`src/rtl/hockey_pkg.sv`:
```
// hockey_pkg: shared encodings and types for the hockey turn controller.
package hockey_pkg;

   localparam int COORD_W = 3;
   localparam logic [COORD_W-1:0] FIELD_MAX = 3'd4;

   // Shot directions; code 3 is folded to straight on load.
   localparam logic [1:0] DIR_STRAIGHT = 2'd0;
   localparam logic [1:0] DIR_UP       = 2'd1;
   localparam logic [1:0] DIR_DOWN     = 2'd2;

   // FSM encodings, also exported on the debug state port.
   localparam logic [2:0] S_SERVE_A = 3'd0;
   localparam logic [2:0] S_SERVE_B = 3'd1;
   localparam logic [2:0] S_MOVE_B  = 3'd2;
   localparam logic [2:0] S_WAIT_B  = 3'd3;
   localparam logic [2:0] S_MOVE_A  = 3'd4;
   localparam logic [2:0] S_WAIT_A  = 3'd5;
   localparam logic [2:0] S_OVER    = 3'd6;

   typedef struct packed {
      logic [COORD_W-1:0] x;
      logic [COORD_W-1:0] y;
      logic [1:0]         dir;
   } ball_t;

   function automatic logic [1:0] norm_dir(input logic [1:0] d);
      return (d == 2'd3) ? DIR_STRAIGHT : d;
   endfunction

endpackage

```
`src/rtl/hockey_ball_step.sv`:
```
// hockey_ball_step: ball x/y/dir register with load and single-step update
// including wall bounce.
module hockey_ball_step
   import hockey_pkg::*;
(
   input  logic  clk,
   input  logic  rst,
   input  logic  load,
   input  ball_t load_val,
   input  logic  step,
   input  logic  step_inc,
   output ball_t ball
);

   logic [1:0] dir_eff;

   // Bounce: a ball on a wall heading into it reverses before the step is applied.
   always_comb begin
      dir_eff = ball.dir;
      if (ball.dir == DIR_UP && ball.y == FIELD_MAX)
         dir_eff = DIR_DOWN;
      else if (ball.dir == DIR_DOWN && ball.y == '0)
         dir_eff = DIR_UP;
   end

   // Ball register: load takes priority over a step.
   always_ff @(posedge clk or negedge rst) begin
      if (!rst) begin
         ball <= '0;
      end else if (load) begin
         ball <= load_val;
      end else if (step) begin
         ball.x   <= step_inc ? ball.x + 3'd1 : ball.x - 3'd1;
         ball.dir <= dir_eff;
         case (dir_eff)
            DIR_UP:   ball.y <= ball.y + 3'd1;
            DIR_DOWN: ball.y <= ball.y - 3'd1;
            default:  ;
         endcase
      end
   end

endmodule

```
`src/rtl/hockey_turn_ctrl.sv`:
```
// hockey_turn_ctrl: serve/return FSM, step and response timers, button edge
// detect and scoring around the shared ball datapath.
module hockey_turn_ctrl
   import hockey_pkg::*;
#(
   parameter int STEP_DIV  = 4,
   parameter int RESP_WIN  = 8,
   parameter int WIN_SCORE = 3
) (
   input  logic               clk,
   input  logic               rst,
   input  logic               btn_a,
   input  logic               btn_b,
   input  logic [1:0]         dir_a,
   input  logic [1:0]         dir_b,
   input  logic [COORD_W-1:0] y_in_a,
   input  logic [COORD_W-1:0] y_in_b,
   output logic [COORD_W-1:0] x_coord,
   output logic [COORD_W-1:0] y_coord,
   output logic               turn,
   output logic [1:0]         score_a,
   output logic [1:0]         score_b,
   output logic               goal_a,
   output logic               goal_b,
   output logic               game_over,
   output logic               winner,
   output logic [2:0]         state
);

   localparam int SW = $clog2(STEP_DIV + 1);
   localparam int WW = $clog2(RESP_WIN + 1);
   localparam logic [SW-1:0] STEP_LAST = SW'(STEP_DIV - 1);
   localparam logic [WW-1:0] WIN_LAST  = WW'(RESP_WIN - 1);
   localparam logic [1:0]    WIN_S     = 2'(WIN_SCORE);

   logic          btn_a_s, btn_a_p, btn_b_s, btn_b_p;
   logic          press_a, press_b;
   logic [2:0]    nxt;
   logic [SW-1:0] step_cnt;
   logic [WW-1:0] win_cnt;
   logic          in_move, in_wait, step_tick, win_last;
   logic          ld, stp, stp_inc, miss_a, miss_b;
   ball_t         ld_val, ball;

   // Button sample + previous sample; a press is the registered rising edge.
   always_ff @(posedge clk or negedge rst) begin
      if (!rst) begin
         btn_a_s <= 1'b0;
         btn_a_p <= 1'b0;
         btn_b_s <= 1'b0;
         btn_b_p <= 1'b0;
      end else begin
         btn_a_s <= btn_a;
         btn_a_p <= btn_a_s;
         btn_b_s <= btn_b;
         btn_b_p <= btn_b_s;
      end
   end

   assign press_a   = btn_a_s & ~btn_a_p;
   assign press_b   = btn_b_s & ~btn_b_p;
   assign in_move   = (state == S_MOVE_A) || (state == S_MOVE_B);
   assign in_wait   = (state == S_WAIT_A) || (state == S_WAIT_B);
   assign step_tick = (step_cnt == STEP_LAST);
   assign win_last  = (win_cnt == WIN_LAST);

   hockey_ball_step u_ball (
      .clk      (clk),
      .rst      (rst),
      .load     (ld),
      .load_val (ld_val),
      .step     (stp),
      .step_inc (stp_inc),
      .ball     (ball)
   );

   // Next state, ball commands and miss detection; only the acting player is heard.
   always_comb begin
      nxt     = state;
      ld      = 1'b0;
      ld_val  = ball;
      stp     = 1'b0;
      stp_inc = 1'b0;
      miss_a  = 1'b0;
      miss_b  = 1'b0;
      case (state)
         S_SERVE_A: if (press_a && y_in_a <= FIELD_MAX) begin
            ld         = 1'b1;
            ld_val.x   = '0;
            ld_val.y   = y_in_a;
            ld_val.dir = norm_dir(dir_a);
            nxt        = S_MOVE_B;
         end
         S_SERVE_B: if (press_b && y_in_b <= FIELD_MAX) begin
            ld         = 1'b1;
            ld_val.x   = FIELD_MAX;
            ld_val.y   = y_in_b;
            ld_val.dir = norm_dir(dir_b);
            nxt        = S_MOVE_A;
         end
         S_MOVE_B: if (step_tick) begin
            stp     = 1'b1;
            stp_inc = 1'b1;
            if (ball.x == FIELD_MAX - 3'd1) nxt = S_WAIT_B;
         end
         S_MOVE_A: if (step_tick) begin
            stp = 1'b1;
            if (ball.x == 3'd1) nxt = S_WAIT_A;
         end
         S_WAIT_B: begin
            if (press_b && y_in_b == ball.y) begin
               ld         = 1'b1;
               ld_val.dir = norm_dir(dir_b);
               nxt        = S_MOVE_A;
            end else if (press_b || win_last) begin
               miss_b = 1'b1;
            end
         end
         S_WAIT_A: begin
            if (press_a && y_in_a == ball.y) begin
               ld         = 1'b1;
               ld_val.dir = norm_dir(dir_a);
               nxt        = S_MOVE_B;
            end else if (press_a || win_last) begin
               miss_a = 1'b1;
            end
         end
         default: ;
      endcase
      if (miss_b) nxt = (score_a + 2'd1 == WIN_S) ? S_OVER : S_SERVE_B;
      if (miss_a) nxt = (score_b + 2'd1 == WIN_S) ? S_OVER : S_SERVE_A;
   end

   // State, timers restarting on every state change, scores and goal pulses.
   always_ff @(posedge clk or negedge rst) begin
      if (!rst) begin
         state    <= S_SERVE_A;
         step_cnt <= '0;
         win_cnt  <= '0;
         score_a  <= '0;
         score_b  <= '0;
         goal_a   <= 1'b0;
         goal_b   <= 1'b0;
         winner   <= 1'b0;
      end else begin
         state    <= nxt;
         step_cnt <= (in_move && nxt == state && !step_tick) ? step_cnt + 1'b1 : '0;
         win_cnt  <= (in_wait && nxt == state) ? win_cnt + 1'b1 : '0;
         goal_a   <= miss_b;
         goal_b   <= miss_a;
         if (miss_b) score_a <= score_a + 2'd1;
         if (miss_a) score_b <= score_b + 2'd1;
         if (nxt == S_OVER && state != S_OVER) winner <= miss_a;
      end
   end

   // Turn: who acts next, or the receiver while the ball is travelling.
   always_comb begin
      case (state)
         S_SERVE_B, S_MOVE_B, S_WAIT_B: turn = 1'b1;
         default:                       turn = 1'b0;
      endcase
   end

   assign x_coord   = ball.x;
   assign y_coord   = ball.y;
   assign game_over = (state == S_OVER);

endmodule

```
`config.mk`:
```
export PLATFORM = asap7
export DESIGN_NAME = hockey_turn_ctrl
export DESIGN_NICKNAME = d
export VERILOG_FILES = /design/src/rtl/hockey_pkg.sv /design/src/rtl/hockey_ball_step.sv /design/src/rtl/hockey_turn_ctrl.sv
export SDC_FILE = /design/constraint.sdc
export NUM_CORES = 1
export LEC_CHECK = 0
export BUFFER_PORTS_ARGS = -buffer_cell BUFx4_ASAP7_75t_R
export CAP_MARGIN = 20
export CORE_AREA = 1 1 6.1 11.2
export CORNER = TC
export CTS_BUF_LIST = BUFx16f_ASAP7_75t_R
export DETAILED_ROUTE_END_ITERATION = 12
export DIE_AREA = 0 0 7.1 12.2
export PLACE_DENSITY = 0.93
export SYNTH_ARGS = -nofsm -noshare
export SYNTH_HDL_FRONTEND = slang
export SYNTH_HIERARCHICAL = 1
export SYNTH_MINIMUM_KEEP_SIZE = 0
export SYNTH_SLANG_ARGS = --single-unit
```
`constraint.sdc`:
```
# times in ps, capacitances in fF
create_clock -name clk -period 690 [get_ports clk]
set_input_delay 103.5 -clock clk [delete_from_list [all_inputs] [get_ports clk]]
set_output_delay 103.5 -clock clk [all_outputs]
set_load 0.5 [all_outputs]
```
==> results by group, run 1 <==
Setup path
  • Crit path largest cell delay: a little over 70 ps
  • WP data arrival: 465 ps
  • Critical path origin: u_ball/ball[4]
  • Worst-path maximum fanout: 14
  • Critical path type: register to register
  • Worst path cell trace: INVx1 > XNOR2x1 > AND5x2 > AO32x1 > NOR2x1 > INVx1 > AO21x2 > INVx2 > AO22x1 > OR3x1
  • Buf+Inv Stages, Crit Path: 3
  • Worst endpoint required time: 724 ps
  • R2r worst-path depth: 10
  • Crit path top cell by count: INVx1
  • Slowest-stage cell, CP: DFFASRHQNx1
  • Kind of cell adding the most delay to the critical path: buffers and inverters
  • Crit. End Element: register
  • Worst r2r dst: u_ball/ball[4]
  • Flop-to-flop setup slack: 259 ps
  • R2r startpoint: u_ball/ball[4]
  • Startpoint class of the critical path: register

Clock tree
  • CTS tree: done
  • Skew-Pair Late Insertion Delay: 40 ps
  • H-tree depth: 2
  • CTS Hold Buffers Added: 0
  • Post-CTS sizing: 0
  • CTS Sinks: 29
  • Maximum clock path buffer count: 2
  • Clk root buf: BUFx16f
  • Num CTS Buffers: 5
  • Clk slew on worst S/H paths: 10 ps
  • Post-CTS Setup Inserts: 0

Yosys
  • Ys Warns: 33
  • Seq/Total Area, Yosys: 37.64%
  • Yosys reg bits: 29
  • Netlist cell types: 39
  • Synthesized area: 29.20 sq um
  • Dominant synthesized flop cell: DFFASRHQNx1
  • Avg Cell Area, Syn: 0.1411 sq um
  • Async SR Flop Fraction: 100.0%
  • Cells after synthesis: 207

Cells and area
  • Most common cell after layout, fill and taps aside: BUFx4
  • Commonest non-fill, non-tap cells in the layout: 31 x BUFx4, 29 x DFFASRHQNx1, 29 x TIEHIx1
  • Share of cells above drive strength 1: 35.07%
  • Fill cells: 256
  • Synthesis-to-finish area growth: 26.31%
  • N_diodes: 0
  • Final nets: 281
  • Post-route insts no fill: approximately 340
  • Final instance area: between 30 and 40 sq um

Min path
  • Hold path start: btn_a_s
  • Worst hold endpoint: btn_a_p
  • Hold Path Stages: 1
  • Hold Path Class: register to register

Detailed routing
  • Drt total wl: about 600 um
  • Pre-antenna DRT Iters: 3
  • DRC viols: 0
  • DR WL/cell: 1.757 um
  • Vias: approximately 2200
  • Vias per Instance: ~6.4
  • Final ANT Viol Nets: 0
  • Initial detailed-routing violation count: 41

Power
  • Lkg Pwr: 0.02825 uW
  • Max IR drop VDD: between 4 and 5 mV
  • Total power: 282.0 uW
  • PwrDens: 7644 mW/mm^2

Die
  • Initial core utilization: 58.21%
  • Die Area: around 87 sq um
  • # rows: 37
  • Die H: approximately 12 um
  • Ports: 32
  • Core area: ~50 sq um
  • Die Span X: 7.100 um

Placed design
  • DP Area: between 30 and 40 sq um
  • Inst Count DP: 334
  • Buffers on Ports: 31
  • GP Congestion: 0.5481
  • Hpwl dp: 471 um

Global routing
  • First-pass GRT wire length: 997 um
  • GRT Total Usage: 9.059%
  • Largest net degree at the start of global routing: 30
  • Vias in the first global route: 2191
  • Total congestion overflow: 0

Timing
  • Setup tns final: 0 ps
  • Least-Margin Pin Slew: 104.4 ps
  • Max Slew Vio Count: 0
  • Max frequency: ~2300 MHz
  • Final Setup Violations: 0
  • Final hold violation count: 0
  • Tmin final: 430.6 ps
  • Relative slew slack: 67.39%
  • Final period utilization: 62.41%
  • RSZ-0062 raised after global routing: false
  • Worst Clk Skew: 2.456 ps

Job
  • Max_cap viols: 0

Run status
  • Status: completed
==> cell families (layout without fill, tap and decap cells) <==
family,count (synthesis),in the layout,share of synthesized area (%)
xor gates and xnor gates,20,20,11.38
buffers and inverters,40,74,7.938
DFF,29,29,37.64
other,2,29,0.2996
AOI/OAI and AO/OA,47,47,17.67
and+or+nand+nor,69,69,25.06
==> worst max path at each step <==
stage / to / cells after the start
2_1_floorplan: u_ball/ball[3] / 10
3_3_place_gp: u_ball/ball[2] / 9
6_report: u_ball/ball[4] / 10
5_1_grt: u_ball/ball[4] / 10
4_1_cts: u_ball/ball[4] / 10
3_5_place_dp: u_ball/ball[2] / 9
==> through the flow <==
step | worst slack (ps) | hold WS (ps) | utilization (%)
after floorplan | 318.6 | 53.72 | -
after global placement | 271.8 | 55.42 | 70.01
after detailed placement | 262.4 | 56.33 | 70.01
after CTS | 263.4 | 56.39 | 73.53
after global routing | 245.2 | 58.22 | 73.53
final | 259.4 | 56.04 | 73.53
==> registers in the layout, summed over array words and instances, names as in the netlist <==
name         cells
btn_b_p          1
score_b          2
u_ball/ball      8
step_cnt         3
win_cnt          4
goal_a           1
goal_b           1
btn_a_p          1
btn_a_s          1
winner           1
score_a          2
state            3
btn_b_s          1
==> per-layer routing <==
layer | track usage, % | vias up | wire length, um
M6 | 0 | 0 | 0
M2 | 15.25 | 1193 | 162
M4 | 2.419 | 27 | 54
M5 | 3.669 | 0 | 25
M1 | - | 799 | -
M3 | 21.95 | 168 | 358
M7 | 0 | - | 0
==> synth_stat cells (all sizes together) (5+ instances only) <==
library cell,count,share of area (%)
XNOR2,15,8.6
BUF,5,2.0
NOR2,9,2.7
OA21,7,2.4
AND3,14,4.2
AO21,18,5.4
XOR2,5,2.8
DFFASRHQN,29,38
INV,35,5.9
AND5,8,5.0
AND2,14,4.2
OR3,6,1.8
==> cell type report <==
cell class / instances / area, sq um / share of cell area [%]
tap: 74 / 2.158 / 5.850
clock inverter: 3 / 0.1604 / 0.4348
sequential: 29 / 10.99 / 29.80
timing repair buffer: 31 / 3.164 / 8.577
inverter: 35 / 1.735 / 4.704
multi-input combinational: 136 / 15.80 / 42.85
tie: 29 / 1.268 / 3.439
clock buffer: 5 / 1.604 / 4.348
==> power breakdown <==
part | switching, uW | leakage, uW | total, uW | internal (uW)
clock network | 22.0 | 0.00269 | 72.8 | 50.8
registers | 23.6 | 0.00484 | 82.6 | 58.9
logic | 56.3 | 0.0207 | 127 | 70.3
total | 102 | 0.0283 | 282 | 180
No activity file was read; power rests on OpenSTA's default activity.
==> run 2: changes to the inputs <==
ABC_AREA = 1   (was unset)
CORE_AREA = 1 1 6.8 12.6   (was 1 1 6.1 11.2)
DIE_AREA = 0 0 7.8 13.6   (was 0 0 7.1 12.2)
PLACE_DENSITY = 0.87   (was 0.93)
clock period = 380 ps   (was 690 ps; I/O delays follow)
==> results by group, run 2 <==
Run status
  • Status: completed (unchanged)

Cells and area
  • Commonest non-fill, non-tap cells in the layout: 44 x INVx1, 31 x BUFx4, 29 x DFFASRHQNx1, 29 x TIEHIx1 (was 31 x BUFx4, 29 x DFFASRHQNx1, 29 x TIEHIx1)
  • Synthesis-to-finish area growth: 24.40% (was 26.31%)
  • Top Registers: u_ball/ball (8), win_cnt (4) (unchanged)
  • Largest Register: u_ball/ball (unchanged)
  • Share of cells above drive strength 1: 32.19% (was 35.07%)
  • N_diodes: 0 (unchanged)
  • Most common cell after layout, fill and taps aside: INVx1 (was BUFx4)
  • Final nets: 334 (was 281)
  • Max FFs per register: 8 (unchanged)

Clock tree
  • Clk root buf: BUFx16f (unchanged)
  • Skew-Pair Late Insertion Delay: 39 ps (was 40 ps)
  • CTS Sinks: 29 (unchanged)
  • H-tree depth: 2 (unchanged)
  • CTS Hold Buffers Added: 0 (unchanged)
  • Num CTS Buffers: 5 (unchanged)
  • Post-CTS Setup Inserts: 0 (unchanged)
  • Post-CTS sizing: 0 (unchanged)
  • Maximum clock path buffer count: 2 (unchanged)
  • CTS tree: done (unchanged)
  • Clk slew on worst S/H paths: 9 ps (was 10 ps)

Yosys
  • Cells after synthesis: 256 (was 207)
  • Compound-gate portion of the synthesized area: 17.67% (about the same)
  • Yosys reg bits: 29 (unchanged)
  • Post-synth top area cell: DFFASRHQNx1 (unchanged)
  • Post-synthesis adder-cell area fraction: 0% (unchanged)
  • Dominant synthesized flop cell: DFFASRHQNx1 (unchanged)
  • Xor and xnor area share after synthesis: 8.220% (was 11.38%)
  • Largest family of logic cells by synthesized area: simple AND/OR/NAND/NOR gates (unchanged)
  • Top-count cell post-synth: INVx1 (was DFFASRHQNx1)
  • Ys Warns: 33 (unchanged)
  • Async SR Flop Fraction: 100.0% (unchanged)
  • Seq/Total Area, Yosys: 32.97% (was 37.64%)
  • Top cell type's share of synthesized area: 32.97% (was 37.64%)
  • Simple-gate area share of the yosys netlist: 30.52% (was 25.06%)
  • Area contributors post-synth: DFFASRHQNx1 33%, INVx1 5.6%, NAND2x1 5.5% (was DFFASRHQNx1 38%, AO21x1 5.1%, XNOR2x2 4.4%)
  • Avg Cell Area, Syn: 0.1303 sq um (was 0.1411 sq um)
  • Top post-synthesis cells by count: 43 x INVx1, 29 x DFFASRHQNx1, 21 x NAND2x1, 21 x NOR2x1 (was 29 x DFFASRHQNx1, 25 x INVx1, 17 x AO21x1, 14 x AND2x2, 14 x AND3x1)
  • Netlist cell types: 35 (was 39)
  • Synthesized area: 33.34 sq um (was 29.20 sq um)

Global routing
  • First-pass GRT wire length: 981 um (was 997 um)
  • Largest net degree at the start of global routing: 30 (unchanged)
  • Total congestion overflow: 0 (unchanged)
  • GRT Total Usage: 7.594% (was 9.059%)
  • Vias in the first global route: 2280 (was 2191)

Setup path
  • Worst r2r dst: u_ball/ball[1] (was u_ball/ball[4])
  • Worst endpoint required time: 412 ps (was 724 ps)
  • Startpoint class of the critical path: register (unchanged)
  • Slowest-stage cell, CP: DFFASRHQNx1 (unchanged)
  • Worst-path maximum fanout: 8 (was 14)
  • Flop-to-flop setup slack: 16 ps (was 259 ps)
  • WP data arrival: 396 ps (was 465 ps)
  • Worst path cell trace: BUFx3 > INVx8 > AND3x4 > INVx1 > OR3x1 > AND2x2 > NAND2x1 > BUFx3 > NOR2x1 > AND2x2 > AO221x1 (was INVx1 > XNOR2x1 > AND5x2 > AO32x1 > NOR2x1 > INVx1 > AO21x2 > INVx2 > AO22x1 > OR3x1)
  • Crit path largest cell delay: 75 ps (was 70 ps)
  • Critical path type: register to register (unchanged)
  • Crit. End Element: register (unchanged)
  • R2r worst-path depth: 11 (was 10)
  • Buf+Inv Stages, Crit Path: 4 (was 3)
  • R2r startpoint: state[0] (was u_ball/ball[4])
  • Kind of cell adding the most delay to the critical path: simple AND/OR/NAND/NOR gates (was buffers and inverters)

Die
  • Core area: 64.91 sq um (was 50.17 sq um)
  • Ports: 32 (unchanged)
  • Die Area: 106.1 sq um (was 86.62 sq um)
  • Initial core utilization: 51.37% (was 58.21%)
  • Die Span X: 7.800 um (was 7.100 um)
  • Die H: 13.60 um (was 12.20 um)
  • # rows: 42 (was 37)

Detailed routing
  • Pre-antenna DRT Iters: 2 (was 3)
  • Vias: 2166 (was 2187)
  • Final ANT Viol Nets: 0 (unchanged)
  • Initial detailed-routing violation count: 14 (was 41)
  • DRC viols: 0 (unchanged)
  • Drt total wl: 592 um (was 601 um)
  • Vias per Instance: 5.361 (was 6.395)
  • DR WL/cell: 1.465 um (was 1.757 um)

Timing
  • Relative slew slack: 70.17% (was 67.39%)
  • Max Slew Vio Count: 0 (unchanged)
  • Final Setup Violations: 0 (unchanged)
  • Max frequency: 2751 MHz (was 2322 MHz)
  • Final setup margin: 16.46 ps (was 259.4 ps)
  • Final period utilization: 95.67% (was 62.41%)
  • Worst Clk Skew: 1.643 ps (was 2.456 ps)
  • RSZ-0062 raised after global routing: false (unchanged)
  • Tmin final: 363.5 ps (was 430.6 ps)
  • Final hold violation count: 0 (unchanged)
  • Least-Margin Pin Slew: 95.46 ps (was 104.4 ps)
  • Setup tns final: 0 ps (unchanged)

Placed design
  • GP Congestion: 0.5171 (was 0.5481)
  • Buffers on Ports: 31 (unchanged)
  • Place WS: 18.13 ps (was 262.4 ps)
  • Hpwl dp: 505.8 um (was 471 um)

Min path
  • Hold Path Class: input pin to asynchronous set/reset pin (was register to register)

Power
  • Lkg Pwr: 0.03173 uW (was 0.02825 uW)
  • PwrDens: 14620 mW/mm^2 (was 7644 mW/mm^2)
  • Max IR drop VDD: 8.549 mV (was 4.687 mV)

Job
  • Max_cap viols: 0 (unchanged)
==> run 2: layer usage <==
layer  GRT usage [%]  vias to the layer above  wire, um
M1                 -                      896         -
M2             11.78                     1172       172
M3             18.81                       79       359
M4             2.534                       19        38
M5             3.152                        0        21
M6                 0                        0         0
M7                 0                        -         0
==> run 2: cell type report <==
class	instances	area, sq um
clock inverters	2	0.1021
repair buffers	38	3.776
clock buffers	5	1.604
tie cells	29	1.268
well taps	84	2.449
flip-flops and latches	29	10.99
fillers	371	23.43
multi-input cells	167	18.81
inverters	50	2.479
==> run 2: logic make-up (layout without fill, tap and decap cells) <==
logic type             Yosys count  count (layout)
AO/OA/AOI/OAI                   54              54
AND/OR/NAND/NOR                 96              96
buffers and inverters           58              95
XOR/XNOR                        17              17
other                            2              29
flip-flops                      29              29
==> run 2: per-stage QoR <==
stage,hold WS [ps],instance area [sq um],total power (uW),instances,utilization (%)
detailed placement,55.80,39.77,477.9,397,61.28
finish,27.61,41.48,606.5,404,63.90
global route,25.22,41.48,630.1,404,63.90
global placement,54.61,39.77,475.3,397,61.28
CTS,26.06,41.48,610.8,404,63.90
floorplan,35.84,34.53,418.5,283,-
==> run 2: worst reg2reg max path, stage delays in order (launching register included) <==
cell and delay (ps):
DFFASRHQNx1 75, BUFx3 37, INVx8 10, AND3x4 29
INVx1 9, OR3x1 29, AND2x2 25, NAND2x1 24
BUFx3 33, NOR2x1 28, AND2x2 29, AO221x1 30
==> run 2: where the power goes <==
| group | switching, uW | total [uW] | internal, uW |
|---|---|---|---|
| Clock | 39.3 | 131 | 91.6 |
| Combinational | 169 | 332 | 163 |
| Sequential | 32.2 | 144 | 112 |
| Total | 240 | 607 | 366 |
==> run 2: how the worst max path moves through the flow <==
stage | from | endpoint | slack, ps | cells after the start
6_report | state[0] | u_ball/ball[1] | 16 | 11
5_1_grt | state[0] | u_ball/ball[7] | 2 | 11
4_1_cts | state[0] | u_ball/ball[1] | 16 | 11
3_5_place_dp | state[1] | u_ball/ball[0] | 18 | 11
3_3_place_gp | state[0] | u_ball/ball[7] | 22 | 11
2_1_floorplan | u_ball/ball[4] | u_ball/ball[4] | 0.5 | 11
==> run 3: changes to the inputs <==
REMOVE_ABC_BUFFERS = 1   (was unset)
==> results by group, run 3 (synthesis results as in run 2) <==
Run status
  • Status: completed (unchanged)

Clock tree
  • Skew-Pair Late Insertion Delay: 39 ps (about the same)
  • CTS Hold Buffers Added: 0 (unchanged)
  • CTS Sinks: 29 (unchanged)
  • H-tree depth: 2 (unchanged)
  • Clk root buf: BUFx16f (unchanged)
  • Clk slew on worst S/H paths: 9 ps (about the same)
  • Num CTS Buffers: 5 (unchanged)
  • CTS tree: done (unchanged)
  • Maximum clock path buffer count: 2 (unchanged)

Setup path
  • WP data arrival: 388 ps (was 396 ps)
  • Crit. End Element: register (unchanged)
  • Worst-path maximum fanout: 6 (was 8)
  • Startpoint class of the critical path: register (unchanged)
  • Worst endpoint required time: 399 ps (was 412 ps)
  • Critical path type: register to register (unchanged)

Timing
  • Max frequency: 2711 MHz (was 2751 MHz)
  • Final period utilization: 97.08% (was 95.67%)
  • RSZ-0062 raised after global routing: true (was false)
  • Final Setup Violations: 0 (unchanged)
  • Max Slew Vio Count: 0 (unchanged)
  • Tmin final: 368.9 ps (was 363.5 ps)
  • Least-Margin Pin Slew: 95.30 ps (was 95.46 ps)
  • Hold slack: 27.55 ps (was 27.61 ps)
  • Worst Clk Skew: 2.101 ps (was 1.643 ps)
  • Final hold violation count: 0 (unchanged)
  • Relative slew slack: 70.22% (was 70.17%)

Cells and area
  • Max FFs per register: 8 (unchanged)
  • Synthesis-to-finish area growth: 24.53% (was 24.40%)
  • Most common cell after layout, fill and taps aside: INVx1 (unchanged)
  • Top Registers: u_ball/ball (8), win_cnt (4) (unchanged)
  • Largest Register: u_ball/ball (unchanged)
  • Final nets: 335 (was 334)
  • Commonest non-fill, non-tap cells in the layout: 43 x INVx1, 31 x BUFx4, 29 x DFFASRHQNx1, 29 x TIEHIx1 (was 44 x INVx1, 31 x BUFx4, 29 x DFFASRHQNx1, 29 x TIEHIx1)
  • N_diodes: 0 (unchanged)
  • Share of cells above drive strength 1: 32.50% (was 32.19%)

Detailed routing
  • Initial detailed-routing violation count: 21 (was 14)
  • DRC viols: 0 (unchanged)
  • Pre-antenna DRT Iters: 3 (was 2)
  • Final ANT Viol Nets: 0 (unchanged)
  • Vias per Instance: 5.562 (was 5.361)
  • Vias: 2247 (was 2166)
  • Drt total wl: 613 um (was 592 um)
  • DR WL/cell: 1.517 um (was 1.465 um)

Die
  • Die Area: 106.1 sq um (unchanged)
  • Die H: 13.60 um (unchanged)
  • Initial core utilization: 51.37% (unchanged)
  • Ports: 32 (unchanged)
  • Core area: 64.91 sq um (unchanged)
  • # rows: 42 (unchanged)
  • Die Span X: 7.800 um (unchanged)

Power
  • Total power: 609.5 uW (was 606.5 uW)
  • Max IR drop VDD: 6.981 mV (was 8.549 mV)
  • PwrDens: 14680 mW/mm^2 (was 14620 mW/mm^2)
  • Lkg Pwr: 0.03181 uW (was 0.03173 uW)

Global routing
  • GRT Total Usage: 7.816% (was 7.594%)
  • Vias in the first global route: 2271 (was 2280)
  • Total congestion overflow: 0 (unchanged)
  • First-pass GRT wire length: 1006 um (was 981 um)
  • Largest net degree at the start of global routing: 30 (unchanged)

Placed design
  • Buffers on Ports: 31 (unchanged)
  • Hpwl dp: 516.7 um (was 505.8 um)
  • GP Congestion: 0.5331 (was 0.5171)

Job
  • Max_cap viols: 0 (unchanged)

Min path
  • Hold Path Class: input pin to register (was input pin to asynchronous set/reset pin)
-- run 3: changes by cell type in the layout (fill, tap and decap cells not counted), sizes merged --
cell | previous run | this run
BUF | 43 | 44
INV | 52 | 51
-- run 3: metal layers --
metal  vias to the layer above  global-route usage, %  routed length [um]  part of all wire (%)
M5                           0                  3.270                  20                   3.3
M1                         898                      -                   -                     -
M6                           0                      0                   0                     0
M3                          92                  19.57                 385                    63
M4                          24                  2.816                  43                   7.0
M7                           -                      0                   0                     0
M2                        1233                  11.64                 163                    27
-- run 3: power breakdown --
| group | switching [uW] | internal (uW) |
|---|---|---|
| combinational | 171 | 165 |
| clock | 38.8 | 91.1 |
| sequential | 32.2 | 112 |
-- run 3: critical path, stage by stage, from the launching register on --
cell and delay, ps:
DFFASRHQNx1 85, INVx6 20, NOR2x1 18, NAND2x1 23, NOR2x1 22, INVx1 18, AND2x2 28, NAND2x1 20
INVx1 34, AND2x2 33, AND3x1 25, AO221x1 20
-- run 3: what timing repair did --
action / CTS / global route
setup buffers: 0 / 2
endpoints found under the setup margin: 0 / 2
resized for setup: 0 / 0
-- run 3: area by class of cell --
cell class / count / area [sq um]
fill: 360 / 23.39
multi-input combinational: 167 / 18.81
sequential: 29 / 10.99
timing repair buffer: 39 / 3.864
inverter: 50 / 2.479
tap: 84 / 2.449
clock buffer: 5 / 1.604
tie: 29 / 1.268
clock inverter: 1 / 0.05832
-- run 3: stage by stage --
step / setup slack (ps) / TNS (ps) / cells / cell area (sq um) / util, %
3_3_place_gp: 19.03 / 0 / 396 / 39.69 / 61.14
5_1_grt: -1.141 / -1.141 / 404 / 41.52 / 63.97
2_1_floorplan: -15.19 / -17.79 / 275 / 33.55 / -
4_1_cts: 6.975 / 0 / 402 / 41.35 / 63.70
3_5_place_dp: 9.534 / 0 / 396 / 39.69 / 61.14
6_report: 11.09 / 0 / 404 / 41.52 / 63.97
-- run 3: worst paths after layout --
kind                            startpoint              to  slack (ps)  cells after the start
worst max register to register    state[1]  u_ball/ball[0]          11                     11
worst max-delay path              state[1]  u_ball/ball[0]          11                     11
max in group asynchronous              rst  u_ball/ball[1]         328                      1
worst min-delay path                 btn_b         btn_b_s          28                      1
min in group asynchronous              rst          goal_b          30                      1
worst min register to register     btn_a_s         btn_a_p          53                      1
